`src/rtl/rot_dma_seq_pkg.sv`:
```
// Shared definitions for the rotation DMA sequencer: state encoding, default
// AHB transfer size and the burst byte-offset helper.
package rot_dma_seq_pkg;

    typedef enum logic [2:0] {
        ST_IDLE    = 3'd0,
        ST_RD_REQ  = 3'd1,
        ST_RD_WAIT = 3'd2,
        ST_PROC    = 3'd3,
        ST_WR_REQ  = 3'd4,
        ST_WR_WAIT = 3'd5,
        ST_FIN     = 3'd6
    } state_e;

    localparam logic [2:0] HSIZE_WORD_DFLT = 3'b010;

    // Byte offset of block idx inside a frame; wraps modulo 2^32.
    function automatic logic [31:0] burst_offset(input logic [15:0]   idx,
                                                 input int unsigned  burst_words);
        return 32'(idx) * (32'(burst_words) << 2);
    endfunction

endpackage

```
`src/rtl/rot_dma_seq.sv`:
```
// Frame sequencer: per block, read burst -> rotation core -> write burst; one adder
// forms both burst addresses. Waits on DMA ready drop/rise; aborts never cut a burst.
module rot_dma_seq
    import rot_dma_seq_pkg::*;
#(
    parameter int unsigned BURST_WORDS = 16,
    parameter logic [2:0]  HSIZE_WORD  = HSIZE_WORD_DFLT
) (
    input  logic        I_HCLK,
    input  logic        I_HRESET_N,
    input  logic        I_GO,
    input  logic        I_ABORT,
    input  logic [31:0] I_SRC_ADDR,
    input  logic [31:0] I_DST_ADDR,
    input  logic [15:0] I_NUM_BLOCKS,
    input  logic        I_PAUSE,
    input  logic        I_DMA_READY,
    input  logic        I_CORE_DONE,
    output logic        O_START,
    output logic [31:0] O_ADDR,
    output logic [2:0]  O_SIZE,
    output logic [4:0]  O_COUNT,
    output logic        O_WRITE,
    output logic        O_BUSY,
    output logic        O_CORE_START,
    output logic        O_FRAME_BUSY,
    output logic        O_DONE,
    output logic        O_ABORTED,
    output logic [15:0] O_BLOCK_IDX
);

    state_e      state_q, state_d;
    logic [31:0] src_q, src_d;
    logic [31:0] dst_q, dst_d;
    logic [15:0] nblk_q, nblk_d;
    logic [15:0] idx_q, idx_d;
    logic [31:0] addr_q, addr_d;
    logic        write_q, write_d;
    logic        abort_q, abort_d;
    logic        drop_q, drop_d;
    logic        done_q, done_d;
    logic        aborted_q, aborted_d;

    logic        in_wait;
    logic        burst_done;
    logic        abort_now;
    logic        last_blk;
    logic        start;
    logic        core_start;
    logic [31:0] add_base;
    logic [31:0] add_sum;

    always_comb begin
        state_d    = state_q;
        src_d      = src_q;
        dst_d      = dst_q;
        nblk_d     = nblk_q;
        idx_d      = idx_q;
        abort_d    = abort_q;
        done_d     = 1'b0;
        aborted_d  = aborted_q;
        addr_d     = addr_q;
        write_d    = write_q;
        start      = 1'b0;
        core_start = 1'b0;

        in_wait    = (state_q == ST_RD_WAIT) || (state_q == ST_WR_WAIT);
        // A ready level only counts once it has been seen low inside this wait.
        burst_done = in_wait && drop_q && I_DMA_READY;
        drop_d     = in_wait && !burst_done && (drop_q || !I_DMA_READY);
        abort_now  = abort_q || I_ABORT;
        last_blk   = (idx_q == nblk_q - 16'd1);

        case (state_q)
            ST_IDLE: begin
                if (I_GO) begin
                    src_d     = I_SRC_ADDR;
                    dst_d     = I_DST_ADDR;
                    nblk_d    = I_NUM_BLOCKS;
                    idx_d     = 16'd0;
                    abort_d   = 1'b0;
                    aborted_d = 1'b0;
                    state_d   = (I_NUM_BLOCKS == 16'd0) ? ST_FIN : ST_RD_REQ;
                end
            end
            ST_RD_REQ: begin
                if (I_ABORT) begin
                    abort_d = 1'b1;
                    state_d = ST_FIN;
                end else begin
                    start   = 1'b1;
                    state_d = ST_RD_WAIT;
                end
            end
            ST_RD_WAIT: begin
                abort_d = abort_now;
                if (burst_done) begin
                    if (abort_now) begin
                        state_d = ST_FIN;
                    end else begin
                        core_start = 1'b1;
                        state_d    = ST_PROC;
                    end
                end
            end
            ST_PROC: begin
                if (I_ABORT) begin
                    abort_d = 1'b1;
                    state_d = ST_FIN;
                end else if (I_CORE_DONE) begin
                    state_d = ST_WR_REQ;
                end
            end
            ST_WR_REQ: begin
                if (I_ABORT) begin
                    abort_d = 1'b1;
                    state_d = ST_FIN;
                end else begin
                    start   = 1'b1;
                    state_d = ST_WR_WAIT;
                end
            end
            ST_WR_WAIT: begin
                abort_d = abort_now;
                if (burst_done) begin
                    if (last_blk) begin
                        // The frame's data is fully written back: report a clean finish.
                        abort_d = 1'b0;
                        state_d = ST_FIN;
                    end else if (abort_now) begin
                        state_d = ST_FIN;
                    end else begin
                        idx_d   = idx_q + 16'd1;
                        state_d = ST_RD_REQ;
                    end
                end
            end
            ST_FIN: begin
                done_d    = 1'b1;
                aborted_d = abort_q;
                state_d   = ST_IDLE;
            end
            default: state_d = ST_IDLE;
        endcase

        add_base = (state_d == ST_WR_REQ) ? dst_d : src_d;
        add_sum  = add_base + burst_offset(idx_d, BURST_WORDS);
        if ((state_d == ST_RD_REQ || state_d == ST_WR_REQ) && state_d != state_q) begin
            addr_d  = add_sum;
            write_d = (state_d == ST_WR_REQ);
        end
    end

    always_ff @(posedge I_HCLK) begin
        if (!I_HRESET_N) begin
            state_q   <= ST_IDLE;
            src_q     <= 32'd0;
            dst_q     <= 32'd0;
            nblk_q    <= 16'd0;
            idx_q     <= 16'd0;
            addr_q    <= 32'd0;
            write_q   <= 1'b0;
            abort_q   <= 1'b0;
            drop_q    <= 1'b0;
            done_q    <= 1'b0;
            aborted_q <= 1'b0;
        end else begin
            state_q   <= state_d;
            src_q     <= src_d;
            dst_q     <= dst_d;
            nblk_q    <= nblk_d;
            idx_q     <= idx_d;
            addr_q    <= addr_d;
            write_q   <= write_d;
            abort_q   <= abort_d;
            drop_q    <= drop_d;
            done_q    <= done_d;
            aborted_q <= aborted_d;
        end
    end

    assign O_START      = start;
    assign O_ADDR       = addr_q;
    assign O_SIZE       = HSIZE_WORD;
    assign O_COUNT      = 5'(BURST_WORDS);
    assign O_WRITE      = write_q;
    assign O_BUSY       = in_wait && I_PAUSE;
    assign O_CORE_START = core_start;
    assign O_FRAME_BUSY = (state_q != ST_IDLE);
    assign O_DONE       = done_q;
    assign O_ABORTED    = aborted_q;
    assign O_BLOCK_IDX  = idx_q;

endmodule

```
`config.mk`:
```
export PLATFORM = ihp-sg13g2
export DESIGN_NAME = rot_dma_seq
export DESIGN_NICKNAME = d
export VERILOG_FILES = /design/src/rtl/rot_dma_seq_pkg.sv /design/src/rtl/rot_dma_seq.sv
export SDC_FILE = /design/constraint.sdc
export NUM_CORES = 1
export LEC_CHECK = 0
export BUFFER_PORTS_ARGS = -buffer_cell sg13g2_buf_2
export CORE_MARGIN = 22
export CORE_UTILIZATION = 55
export DETAILED_ROUTE_END_ITERATION = 7
export GPL_TIMING_DRIVEN = 1
export PLACE_DENSITY = 0.81
export SYNTH_ARGS = -nofsm -noshare
export SYNTH_HDL_FRONTEND = slang
export SYNTH_SLANG_ARGS = --single-unit
```
`constraint.sdc`:
```
create_clock -name I_HCLK -period 8.85 [get_ports I_HCLK]
set_clock_uncertainty 0.1 [all_clocks]
set_input_delay 1.77 -clock I_HCLK [delete_from_list [all_inputs] [get_ports I_HCLK]]
set_output_delay 1.77 -clock I_HCLK [all_outputs]
set_load 0.1 [all_outputs]
```
* Word level (Yosys, flattened, before mapping) *
Cells that the tools add are included.

storage, ports and cells
  bits in registers = 136
  input port bits = 87
  output and inout port bits = 63
  logic and storage cells = 82

operators by class
  $add $sub $neg = 3
  eq/ne operators = 12
  mux-type cells = 34
  reduce and logical (&&, ||, !) cells = 22

operator list
  kind                   count
  $mux 32                5
  $mux 16                4
  $add 32x22->32         1
  $pmux 16 s2            1
  $mux 3                 10
  $pmux 3 s6             1
  $add 16x1->16 const B  1
  $eq 16x16->1           1
  $logic_not 16->1       1
  $sub 16x1->16 const B  1
  $eq 3x3->1 const B     4
  $mux 1                 10
  $eq 3x1->1 const B     2
  $eq 3x2->1 const B     2
  $logic_and 1x1->1      6
  $logic_or 1x1->1       4
  $pmux 1 s4             1
  $reduce_and 2->1       2
  $reduce_bool 4->1      1
  $logic_not 3->1        1
  $ne 3x3->1             1
  $reduce_and 3->1       1
  $reduce_bool 3->1      1
  $reduce_or 3->1        1
  7 further kinds        8

* Longest topological paths before layout *
Gate-level depths: netlist (run 1).

  word-level depth = 9
  mapped depth = 23

* Least setup slack after synthesis (run 1) *
OpenSTA, ideal clock, no wires.

  kind = input to output
  from = input I_ABORT
  to = output O_CORE_START
  arrival = 2.997 ns
  data required time = 6.980 ns
  setup slack = 3.983 ns
  cell stages on the path = 4
  cells stage by stage = buf_1 or2_1 buf_1 nor3_1

between the ends
  word-level cells in the longest chain between the ends = 4

RTL lines
  item              line               text
  from (decl)       rot_dma_seq.sv:12  input logic I_ABORT,
  $logic_or 1x1->1  rot_dma_seq.sv:71  abort_now = abort_q || I_ABORT;
  $mux 1            rot_dma_seq.sv:98  if (abort_now) begin
  $mux 1            rot_dma_seq.sv:97  if (burst_done) begin
  $mux 1            rot_dma_seq.sv:74  case (state_q)
  to (decl)         rot_dma_seq.sv:25  output logic O_CORE_START,

No other way between the ends.

* Final worst setup path (run 1) *
  from = input I_DMA_READY
  to = register addr_q[30], in the netlist O_ADDR[30]

between the ends
  word-level cells in the longest chain between the ends = 6
  elaborated cells on any way between the ends = 13
  those cells by class = add/sub (1); eq/ne (3); mux (6); reduce/logical (3)

RTL lines
  item                                                        line                                    text
  from (decl)                                                 rot_dma_seq.sv:17                       input logic I_DMA_READY,
  $logic_and 1x1->1 (*)                                       rot_dma_seq.sv:69                       burst_done = in_wait && drop_q && I_DMA_READY;
  $mux 3, on equally long branches                            rot_dma_seq.sv:125, rot_dma_seq.sv:97
  $pmux 3 s6                                                  rot_dma_seq.sv:74
  $eq 3x3->1 / $eq 3x1->1 (equally long branches)             rot_dma_seq.sv:146, rot_dma_seq.sv:148
  $mux 32 / $logic_or 1x1->1 (equally long branches)          rot_dma_seq.sv:146, rot_dma_seq.sv:148
  $add 32x22->32 / $logic_and 1x1->1 (equally long branches)  rot_dma_seq.sv:147, rot_dma_seq.sv:148
  to (signal assigned)                                        rot_dma_seq.sv:173                      addr_q <= addr_d;
  to (decl)                                                   rot_dma_seq.sv:37                       logic [31:0] addr_q, addr_d;

Mark *: on every way between the ends. The rest lies on a longest branch, timed or not.
A chain may end at the register's enable or synchronous reset.

==> flow_summary.json, run 1 <==
{
  "worst_hold_path_type": "reg -> reg",
  "max_stage_delay_ps": 340,
  "utilization_pct": 68.3,
  "cts_tree": "built",
  "cap_violations": 0,
  "syn_area_per_cell_um2": 14.7,
  "vias_per_cell": 5.94,
  "synth_seq_cells": 136,
  "fmax_mhz": 219,
  "die_height_um": 216,
  "hpwl_um": 29300,
  "relSlewSlack_pct": 77.8,
  "antenna_found_initial": 0,
  "p_per_area_mw_per_mm2": 144,
  "setup_tns_ps": 0,
  "hold_viol": 0,
  "synth_area_leaders": "dfrbpq_1 (41%), nand2_1 (9.4%), a21oi_1 (7.0%)",
  "grt_pass1_vias": 8705,
  "root_buffer": "buf_8",
  "totalWireLength_um": 36500,
  "cts_buffers": 49,
  "ir_drop_uv": 1320,
  "fanout_violations": 1,
  "dieArea_mm2": 0.0468,
  "maxSlewViolCount": 0,
  "synth-main-ff-cell": "dfrbpq_1",
  "die_w_um": 216,
  "vias": 8520,
  "rsz0062_at_grt": "false",
  "clk_path_buf_depth": 3,
  "grt_overflow": 0,
  "status": "finished with violations",
  "crit_chain": "buf_2 -> nand3b_1 -> o21ai_1 -> a21oi_1 -> nor3_1 -> mux2_1 -> nor4_1 -> or4_1 -> a22oi_1 -> o21ai_1 -> a221oi_1 -> or4_1 -> a21o_1 -> or4_1 -> or4_1 -> nand4_1",
  "cpLargestDelayFamily": "simple AND/OR/NAND/NOR gates",
  "arrival_ps": 4710,
  "first_pass_iters": 4,
  "cts_sinks": 136,
  "path_max_fanout": 7,
  "synth_top_area_cell": "dfrbpq_1",
  "cp.required_ps": 9000,
  "yosysSeqAreaShare_pct": 40.8,
  "port_buffers": 141,
  "grt_max_degree": 17,
  "crit_slowest_cell": "nor3_1",
  "drt_iter0_markers": 437,
  "synth_top_area_share_pct": 40.8,
  "ys.warnings.count": 1,
  "drc": 0,
  "antenna_cells": 0,
  "setup-violations-final": 0,
  "track_usage_pct": 10.4,
  "wl_per_cell_um": 25.5,
  "timing.final.crit_share_pct": 51.6,
  "p_leak_nw": 688,
  "drive_gt1_share_pct": 13.9,
  "grt_pass1_wl_um": 57300,
  "h-tree-depth": 5,
  "syn-cell-area_mm2": 0.0163,
  "period_needed_ps": 4560,
  "worstMarginPinSlew_ps": 556,
  "ctsHoldBuffers": 0,
  "cts_resized": 0,
  "path_buf_inv": 1,
  "path_class": "in -> reg",
  "synth.cells.most_frequent": "nand2_1 (211), dfrbpq_1 (136), a21oi_1 (126)",
  "syn_to_final_growth_pct": 22.2,
  "core_mm2": 0.0292,
  "num_rows": 45,
  "violations": "fanout limit",
  "start_kind": "input port",
  "ios": 150,
  "synthCells": 1111,
  "synth_most_common_cell": "nand2_1",
  "clk_latency_ps": 370,
  "end_kind": "register",
  "initial_core_util_pct": 55.8,
  "synth_cell_type_count": 35,
  "place_congestion": 0.542,
  "ant_nets": 0,
  "crit_top_cell": "or4_1",
  "path_clk_slew_ps": 20,
  "postCtsSetupBuffers": 0,
  "taps": 0,
  "final_nets": 1515
}
==> per-layer routing <==
layer / share of wire, % / global-route usage [%] / up-vias / wire, um
Metal1: - / - / 4445 / -
Metal2: 50 / 25.0 / 3855 / 18300
Metal3: 47 / 17.3 / 218 / 17100
Metal4: 3.1 / 0.0375 / 2 / 1140
Metal5: 0.025 / 0 / - / 9
==> final timing paths <==
check	start	to	slack [ps]	depth (start not counted)
setup reg to reg	nblk_q[0]$_SDFFE_PN0P_	O_ADDR[30]$_SDFFE_PN0P_	5070	15
setup / recovery	I_DMA_READY	O_ADDR[30]$_SDFFE_PN0P_	4290	16
hold / removal	O_ADDR[17]$_SDFFE_PN0P_	O_ADDR[17]$_SDFFE_PN0P_	190	2
hold reg to reg	O_ADDR[17]$_SDFFE_PN0P_	O_ADDR[17]$_SDFFE_PN0P_	190	2
==> registers in the layout (all words and copies together) (netlist names) <==
register,flops
drop_q,1
O_WRITE,1
O_BLOCK_IDX,16
abort_q,1
state_q,3
O_ADDR,32
nblk_q,16
O_ABORTED,1
O_DONE,1
dst_q,32
src_q,32
==> worst reg2reg max path: stages (launching register included) <==
cell,delay [ps]
dfrbpq_1,250
or4_1,270
nor4_1,150
mux2_1,210
nor4_2,200
nand4_1,510
a221oi_1,360
or4_1,160
a22oi_1,100
o21ai_1,300
a221oi_1,150
or4_1,190
a21o_1,200
or4_1,280
or4_1,170
nand4_1,50
==> power breakdown <==
| group | switching (W) | internal, W |
|---|---|---|
| clock network | 0.000227 | 0.000538 |
| registers | 0.0000512 | 0.00101 |
| logic | 0.000677 | 0.000362 |
==> layout make-up <==
| class | count | area, um2 |
|---|---|---|
| clock buffers | 49 | 1500 |
| fillers | 1469 | 9280 |
| multi-input cells | 842 | 8640 |
| inverters | 29 | 158 |
| tie cells | 144 | 1050 |
| clock inverters | 8 | 43.5 |
| repair buffers | 226 | 1900 |
| flip-flops and latches | 136 | 6660 |
==> cells by family (layout without fill, tap and decap cells) <==
group	count (synthesis)	count (layout)	share of synthesized area [%]
AOI/OAI and AO/OA	230	230	13.9
xor gates and xnor gates	49	49	4.36
buffers and inverters	131	312	6.14
DFF	136	136	40.8
muxes	46	46	7.32
other	2	144	0.0889
and+or+nand+nor	517	517	27.3
==> cells in the final DEF, fill, tap and decap left out, drive strengths merged <==
cell type	synthesis	routed
a21o	20	20
nor4	20	20
or3	6	6
a22oi	19	19
and2	34	34
nor2	83	83
and4	3	3
inv	29	37
nand3b	8	8
mux4	18	18
dfrbpq	136	136
nand2	211	211
and3	13	13
xor2	11	11
xnor2	38	38
a221oi	15	15
a21oi	126	126
nor3	37	37
tiehi	1	138
nand4	20	20
buf	102	275
or2	5	5
nand3	38	38
nor2b	12	12
nand2b	20	20
tielo	1	6
o21ai	50	50
or4	7	7
mux2	28	28
==> per-stage QoR <==
step	cells	setup WS (ps)	total power, W	cell area [um2]	hold slack (ps)
final	1434	4290	0.00287	20000	187
after global routing	1434	4100	0.00301	20000	209
after CTS	1434	4370	0.00287	20000	191
after detailed placement	1377	3980	0.00210	18400	184
after global placement	1377	4120	0.00208	18400	176
after floorplan	1253	3980	0.00187	17400	173
Power figures use the tool's default switching activity.
==> run 2, diff against run 1 <==
--- a/config.mk
+++ b/config.mk
@@ -5,9 +5,10 @@
 export SDC_FILE = /design/constraint.sdc
 export NUM_CORES = 1
 export LEC_CHECK = 0
+export ABC_AREA = 1
 export BUFFER_PORTS_ARGS = -buffer_cell sg13g2_buf_2
 export CORE_MARGIN = 22
-export CORE_UTILIZATION = 55
+export CORE_UTILIZATION = 51
 export DETAILED_ROUTE_END_ITERATION = 7
 export GPL_TIMING_DRIVEN = 1
 export PLACE_DENSITY = 0.81
==> constraint.sdc (replaced) <==
create_clock -name I_HCLK -period 3.76 [get_ports I_HCLK]
set_clock_uncertainty 0.1 [all_clocks]
set_input_delay 0.752 -clock I_HCLK [delete_from_list [all_inputs] [get_ports I_HCLK]]
set_output_delay 0.752 -clock I_HCLK [all_outputs]
set_load 0.1 [all_outputs]
==> flow_summary.json, run 2 <==
{
  "status": "finished with violations",
  "violations": "fanout limit, setup timing",
  "design_power_total_w": 0.00633,
  "die_w_um": 209,
  "ios": 150,
  "cp.required_ps": 3900,
  "drc": 0,
  "antenna_cells": 0,
  "root_buffer": "buf_8",
  "initial_core_util_pct": 51.9,
  "grt_overflow": 0,
  "h-tree-depth": 5,
  "hpwl_um": 23800,
  "first_pass_iters": 5,
  "synthMuxAreaShare_pct": 2.61,
  "syn-cell-area_mm2": 0.0139,
  "synth_top_area_share_pct": 47.8,
  "setup-violations-final": 14,
  "yosysSeqAreaShare_pct": 47.8,
  "die_height_um": 209,
  "pwr-share-seq_pct": 39.7,
  "maxSlewViolCount": 0,
  "syn_to_final_growth_pct": 35.6,
  "port_buffers": 141,
  "antenna_found_initial": 0,
  "dieArea_mm2": 0.0438,
  "fanout_violations": 1,
  "intPower_w": 0.00432,
  "arrival_ps": 4100,
  "synth-main-ff-cell": "dfrbpq_1",
  "cap_violations": 0,
  "wl_per_cell_um": 21.9,
  "synth_xor_area_share_pct": 3.33,
  "synth_area_leaders": "dfrbpq_1 (48%), o21ai_1 (7.6%), nor2_1 (7.2%)",
  "grt_pass1_vias": 7276,
  "fmax_mhz": 252,
  "wl_metal3_um": 12500,
  "drt_iter0_markers": 413,
  "ir_drop_uv": 7010,
  "place_congestion": 0.535,
  "grt_pass1_wl_um": 48400,
  "synth_compound_area_share_pct": 13.3,
  "hold_viol": 0,
  "power_frac_comb_pct": 31.9,
  "path_class": "reg -> reg",
  "final_common_cell": "buf_1",
  "relSlewSlack_pct": 89.2,
  "sw_frac_of_total_pct": 31.7,
  "core_mm2": 0.0268,
  "max_stage_delay_ps": 180,
  "rsz0062_at_grt": "true",
  "cts_tree": "built",
  "n_fill_cell": 1300,
  "power.switching_w": 0.00201,
  "ant_nets": 0,
  "wl_metal2_um": 17900,
  "drive_gt1_share_pct": 19.3,
  "final_cell_mix": "buf_1 (166), buf_2 (155), tiehi (138)",
  "ctsHoldBuffers": 0,
  "cts_sinks": 136,
  "timing.final.crit_share_pct": 105,
  "ys.warnings.count": 1,
  "crit_slowest_cell": "dfrbpq_2",
  "synth_seq_cells": 136,
  "cts_buffers": 49,
  "clk_latency_ps": 370,
  "synthCells": 967,
  "taps": 0,
  "num_rows": 43,
  "postLayoutSetupSlackWorst_ps": -204,
  "start_kind": "register",
  "synthSimpleGateAreaFrac_pct": 26.5,
  "track_usage_pct": 9.52,
  "synth_top_area_cell": "dfrbpq_1",
  "totalWireLength_um": 31500,
  "period_needed_ps": 3960,
  "p_per_area_mw_per_mm2": 335,
  "grt_max_degree": 17,
  "path_max_fanout": 5,
  "clk_path_buf_depth": 3,
  "worstMarginPinSlew_ps": 271,
  "crit_top_cell": "nand2_2",
  "synth.cells.most_frequent": "nor2_1 (138), dfrbpq_1 (136), o21ai_1 (116)",
  "clkPwrFrac_pct": 28.4,
  "worst_hold_path_type": "reg -> reg",
  "synth_cell_type_count": 33,
  "end_kind": "register",
  "setup_tns_ps": -1840,
  "synth_comb_area_leader": "simple AND/OR/NAND/NOR gates",
  "synth_most_common_cell": "nor2_1",
  "metal4_length_um": 1140,
  "vias_per_cell": 5.18,
  "path_clk_slew_ps": 30,
  "vias": 7449,
  "p_leak_nw": 618,
  "syn_area_per_cell_um2": 14.4,
  "final_nets": 1518
}
run 2: power groups by stage:
stage / clock network [W] / registers (W) / logic [W]
3_3_place_gp: 0 / 0.00252 / 0.00185
3_5_place_dp: 0 / 0.00253 / 0.00189
6_report: 0.00180 / 0.00251 / 0.00202
4_1_cts: 0.00182 / 0.00252 / 0.00195
2_1_floorplan: 0 / 0.00299 / 0.000966
5_1_grt: 0.00189 / 0.00254 / 0.00219
run 2: worst max-delay path, delay by kind of cell (launching register included):
kind | cells | cell delay (ps)
AOI/OAI and AO/OA | 2 | 180
buffers and inverters | 8 | 670
DFF | 1 | 180
and+or+nand+nor | 34 | 2690
run 2: area by class of cell:
type	count	area [um2]	share of cell area (%)
sequential	136	6660	35.3
clock buffer	49	1500	7.96
timing repair buffer	326	2690	14.3
inverter	79	445	2.35
multi-input combinational	695	6500	34.4
clock inverter	8	43.5	0.230
tie	144	1050	5.53
run 2: logic make-up after synthesis:
logic type	Yosys count
buf+inv	134
flops	136
simple gates	445
mux	20
xor+xnor	32
compound gates	198
other cells	2
run 2: path summary, 6_finish.rpt:
kind                          start                       to  slack [ps]  cells after the start
min          O_ADDR[1]$_SDFFE_PN0P_   O_ADDR[1]$_SDFFE_PN0P_         200                      2
max reg2reg  nblk_q[0]$_SDFFE_PN0P_  O_ADDR[30]$_SDFFE_PN0P_        -200                     44
min reg2reg  O_ADDR[1]$_SDFFE_PN0P_   O_ADDR[1]$_SDFFE_PN0P_         200                      2
max          nblk_q[0]$_SDFFE_PN0P_  O_ADDR[30]$_SDFFE_PN0P_        -200                     44
run 2: per-stage QoR:
stage / hold slack, ps / area (um2) / setup slack [ps] / util [%] / instances
finish: 199 / 18900 / -204 / 70.4 / 1437
global placement: 190 / 16600 / 8.71 / 61.8 / 1303
CTS: 203 / 18700 / -78.2 / 69.7 / 1432
detailed placement: 197 / 16600 / -102 / 61.8 / 1303
floorplan: 176 / 15000 / 49.8 / - / 1109
global route: 226 / 18900 / -607 / 70.4 / 1437
run 2: timing repair:
item,4_1_cts,5_1_grt
cloned,0,0
setup endpoints to repair,9,32
gates resized for setup,13,44
setup buffers,73,26
pin swaps,19,38
run 2: routing by layer:
metal | global-route usage, % | vias to the layer above | part of all wire, %
Metal5 | 0 | - | 0
Metal4 | 0.433 | 0 | 3.6
Metal3 | 13.7 | 161 | 40
Metal2 | 25.3 | 3255 | 57
Metal1 | - | 4033 | -
==> run 3, diff against run 2 <==
--- a/config.mk
+++ b/config.mk
@@ -7,11 +7,13 @@
 export LEC_CHECK = 0
 export ABC_AREA = 1
 export BUFFER_PORTS_ARGS = -buffer_cell sg13g2_buf_2
+export CAP_MARGIN = 20
 export CORE_MARGIN = 22
 export CORE_UTILIZATION = 51
 export DETAILED_ROUTE_END_ITERATION = 7
 export GPL_TIMING_DRIVEN = 1
 export PLACE_DENSITY = 0.81
+export SETUP_SLACK_MARGIN = 0.2
 export SYNTH_ARGS = -nofsm -noshare
 export SYNTH_HDL_FRONTEND = slang
 export SYNTH_SLANG_ARGS = --single-unit
==> flow_summary.json, run 3 (same netlist as run 2, synthesis figures left out) <==
{
  "drc": 0,
  "arrival_ps": 4560,
  "relSlewSlack_pct": 86.9,
  "core_mm2": 0.0268,
  "path_class": "reg -> reg",
  "crit_slowest_cell": "nand4_1",
  "dp.cells": 1290,
  "path_max_fanout": 4,
  "power.switching_w": 0.00211,
  "fmax_mhz": 226,
  "hp-start": "nblk_q[4]$_SDFFE_PN0P_",
  "vias": 8106,
  "drt_iter0_markers": 619,
  "die_height_um": 209,
  "maxSlewViolCount": 0,
  "clk_latency_ps": 370,
  "setup-violations-final": 32,
  "worst_hold_path_type": "reg -> reg",
  "grt_pass1_vias": 7702,
  "metal4_length_um": 2650,
  "design_power_total_w": 0.00668,
  "vias_per_cell": 5.47,
  "num_rows": 43,
  "violations": "fanout limit, setup timing",
  "period_needed_ps": 4420,
  "syn_to_final_growth_pct": 42.0,
  "rsz0062_at_grt": "true",
  "dieArea_mm2": 0.0438,
  "start_kind": "register",
  "hold_viol": 0,
  "initial_core_util_pct": 51.9,
  "holdWs_ps": 196,
  "final_cell_mix": "buf_1 (177), buf_2 (171), tiehi (138)",
  "cp.required_ps": 3900,
  "die_w_um": 209,
  "setup_tns_ps": -9950,
  "final_nets": 1561,
  "clkPwrFrac_pct": 27.1,
  "finalNonFillerCells": 1481,
  "ios": 150,
  "pwr-share-seq_pct": 37.7,
  "first_pass_iters": 5,
  "port_buffers": 141,
  "power_frac_comb_pct": 35.2,
  "crit_top_cell": "buf_2",
  "place_congestion": 0.535,
  "final_common_cell": "buf_1",
  "worstMarginPinSlew_ps": 329,
  "whs_path_depth": 2,
  "reg2reg_depth": 40,
  "h-tree-depth": 5,
  "grt_pass1_wl_um": 50700,
  "wl_per_cell_um": 23.8,
  "ir_drop_uv": 6380,
  "cts_buffers": 49,
  "rrSetupSlack_ps": -660,
  "path_clk_slew_ps": 30,
  "worstHoldEndpoint": "nblk_q[4]$_SDFFE_PN0P_",
  "utilization_pct": 73.7,
  "p_leak_nw": 588,
  "p_per_area_mw_per_mm2": 338,
  "track_usage_pct": 9.89,
  "postLayoutSetupSlackWorst_ps": -657,
  "sw_frac_of_total_pct": 31.6,
  "cap_violations": 0,
  "grt_overflow": 0,
  "grt_max_degree": 17,
  "max_stage_delay_ps": 200,
  "ant_nets": 0,
  "end_kind": "register",
  "clk_path_buf_depth": 3,
  "intPower_w": 0.00457,
  "r2r_end": "O_ADDR[9]$_SDFFE_PN0P_",
  "timing.final.crit_share_pct": 117,
  "root_buffer": "buf_8",
  "taps": 0,
  "drive_gt1_share_pct": 22.8,
  "rr_startpoint": "nblk_q[0]$_SDFFE_PN0P_",
  "wl_metal2_um": 19200,
  "hpwl_um": 24000,
  "fanout_violations": 1,
  "antenna_found_initial": 0,
  "totalWireLength_um": 35200,
  "status": "finished with violations",
  "wl_metal3_um": 13400,
  "cts_tree": "built",
  "cts_sinks": 136,
  "antenna_cells": 0
}
[run 3: timing repair]
| item | CTS | global route |
|---|---|---|
| endpoints found under the hold margin | 0 | 0 |
| hold buffers | 0 | 0 |
| gates cloned | 0 | 0 |
| gates resized for setup | 35 | 97 |
| setup buffers | 106 | 27 |
| pin swaps | 10 | 44 |
| setup endpoints to repair | 13 | 33 |
[run 3: through the flow]
stage	area, um2	setup WS [ps]
detailed placement	16500	-166
floorplan	15000	246
global route	19800	-831
finish	19800	-657
global placement	16500	58.0
CTS	19000	-92.7
[run 3: layer usage]
metal / GRT usage, % / part of all wire [%] / vias up
Metal1: - / - / 4114
Metal2: 26.7 / 54 / 3603
Metal3: 14.0 / 38 / 389
Metal4: 0.413 / 7.5 / 0
Metal5: 0 / 0 / -
[run 3: worst max path at each step]
| stage | startpoint | depth (start not counted) | to | slack [ps] |
|---|---|---|---|---|
| 6_report | nblk_q[0]$_SDFFE_PN0P_ | 40 | O_ADDR[9]$_SDFFE_PN0P_ | -660 |
| 5_1_grt | nblk_q[0]$_SDFFE_PN0P_ | 48 | O_ADDR[9]$_SDFFE_PN0P_ | -830 |
| 4_1_cts | nblk_q[1]$_SDFFE_PN0P_ | 37 | O_ADDR[31]$_SDFFE_PN0P_ | -90 |
| 3_5_place_dp | nblk_q[2]$_SDFFE_PN0P_ | 40 | O_ADDR[31]$_SDFFE_PN0P_ | -170 |
| 3_3_place_gp | I_NUM_BLOCKS[10] | 32 | O_ADDR[30]$_SDFFE_PN0P_ | 60 |
| 2_1_floorplan | nblk_q[0]$_SDFFE_PN0P_ | 40 | O_ADDR[29]$_SDFFE_PN0P_ | 250 |
[run 3: area by class of cell]
| cell class | instances | area (um2) |
|---|---|---|
| clock buffer | 50 | 1510 |
| clock inverter | 8 | 43.5 |
| fill | 1222 | 7060 |
| inverter | 79 | 454 |
| multi-input combinational | 695 | 6590 |
| sequential | 136 | 6670 |
| tie | 144 | 1050 |
| timing repair buffer | 369 | 3460 |
[run 3: critical path: cells and delay by family, from the launching register on]
| kind | cells | cell delay (ps) |
|---|---|---|
| buf+inv | 22 | 1720 |
| simple gates | 14 | 1710 |
| xor+xnor | 1 | 130 |
| compound gates | 3 | 420 |
| flops | 1 | 190 |
[run 3: power by group through the flow]
| stage | clock (W) | combinational (W) | sequential [W] |
|---|---|---|---|
| finish | 0.00181 | 0.00235 | 0.00252 |
| global placement | 0 | 0.00185 | 0.00252 |
| floorplan | 0 | 0.000967 | 0.00299 |
| global route | 0.00190 | 0.00252 | 0.00254 |
| CTS | 0.00182 | 0.00203 | 0.00252 |
| detailed placement | 0 | 0.00189 | 0.00253 |
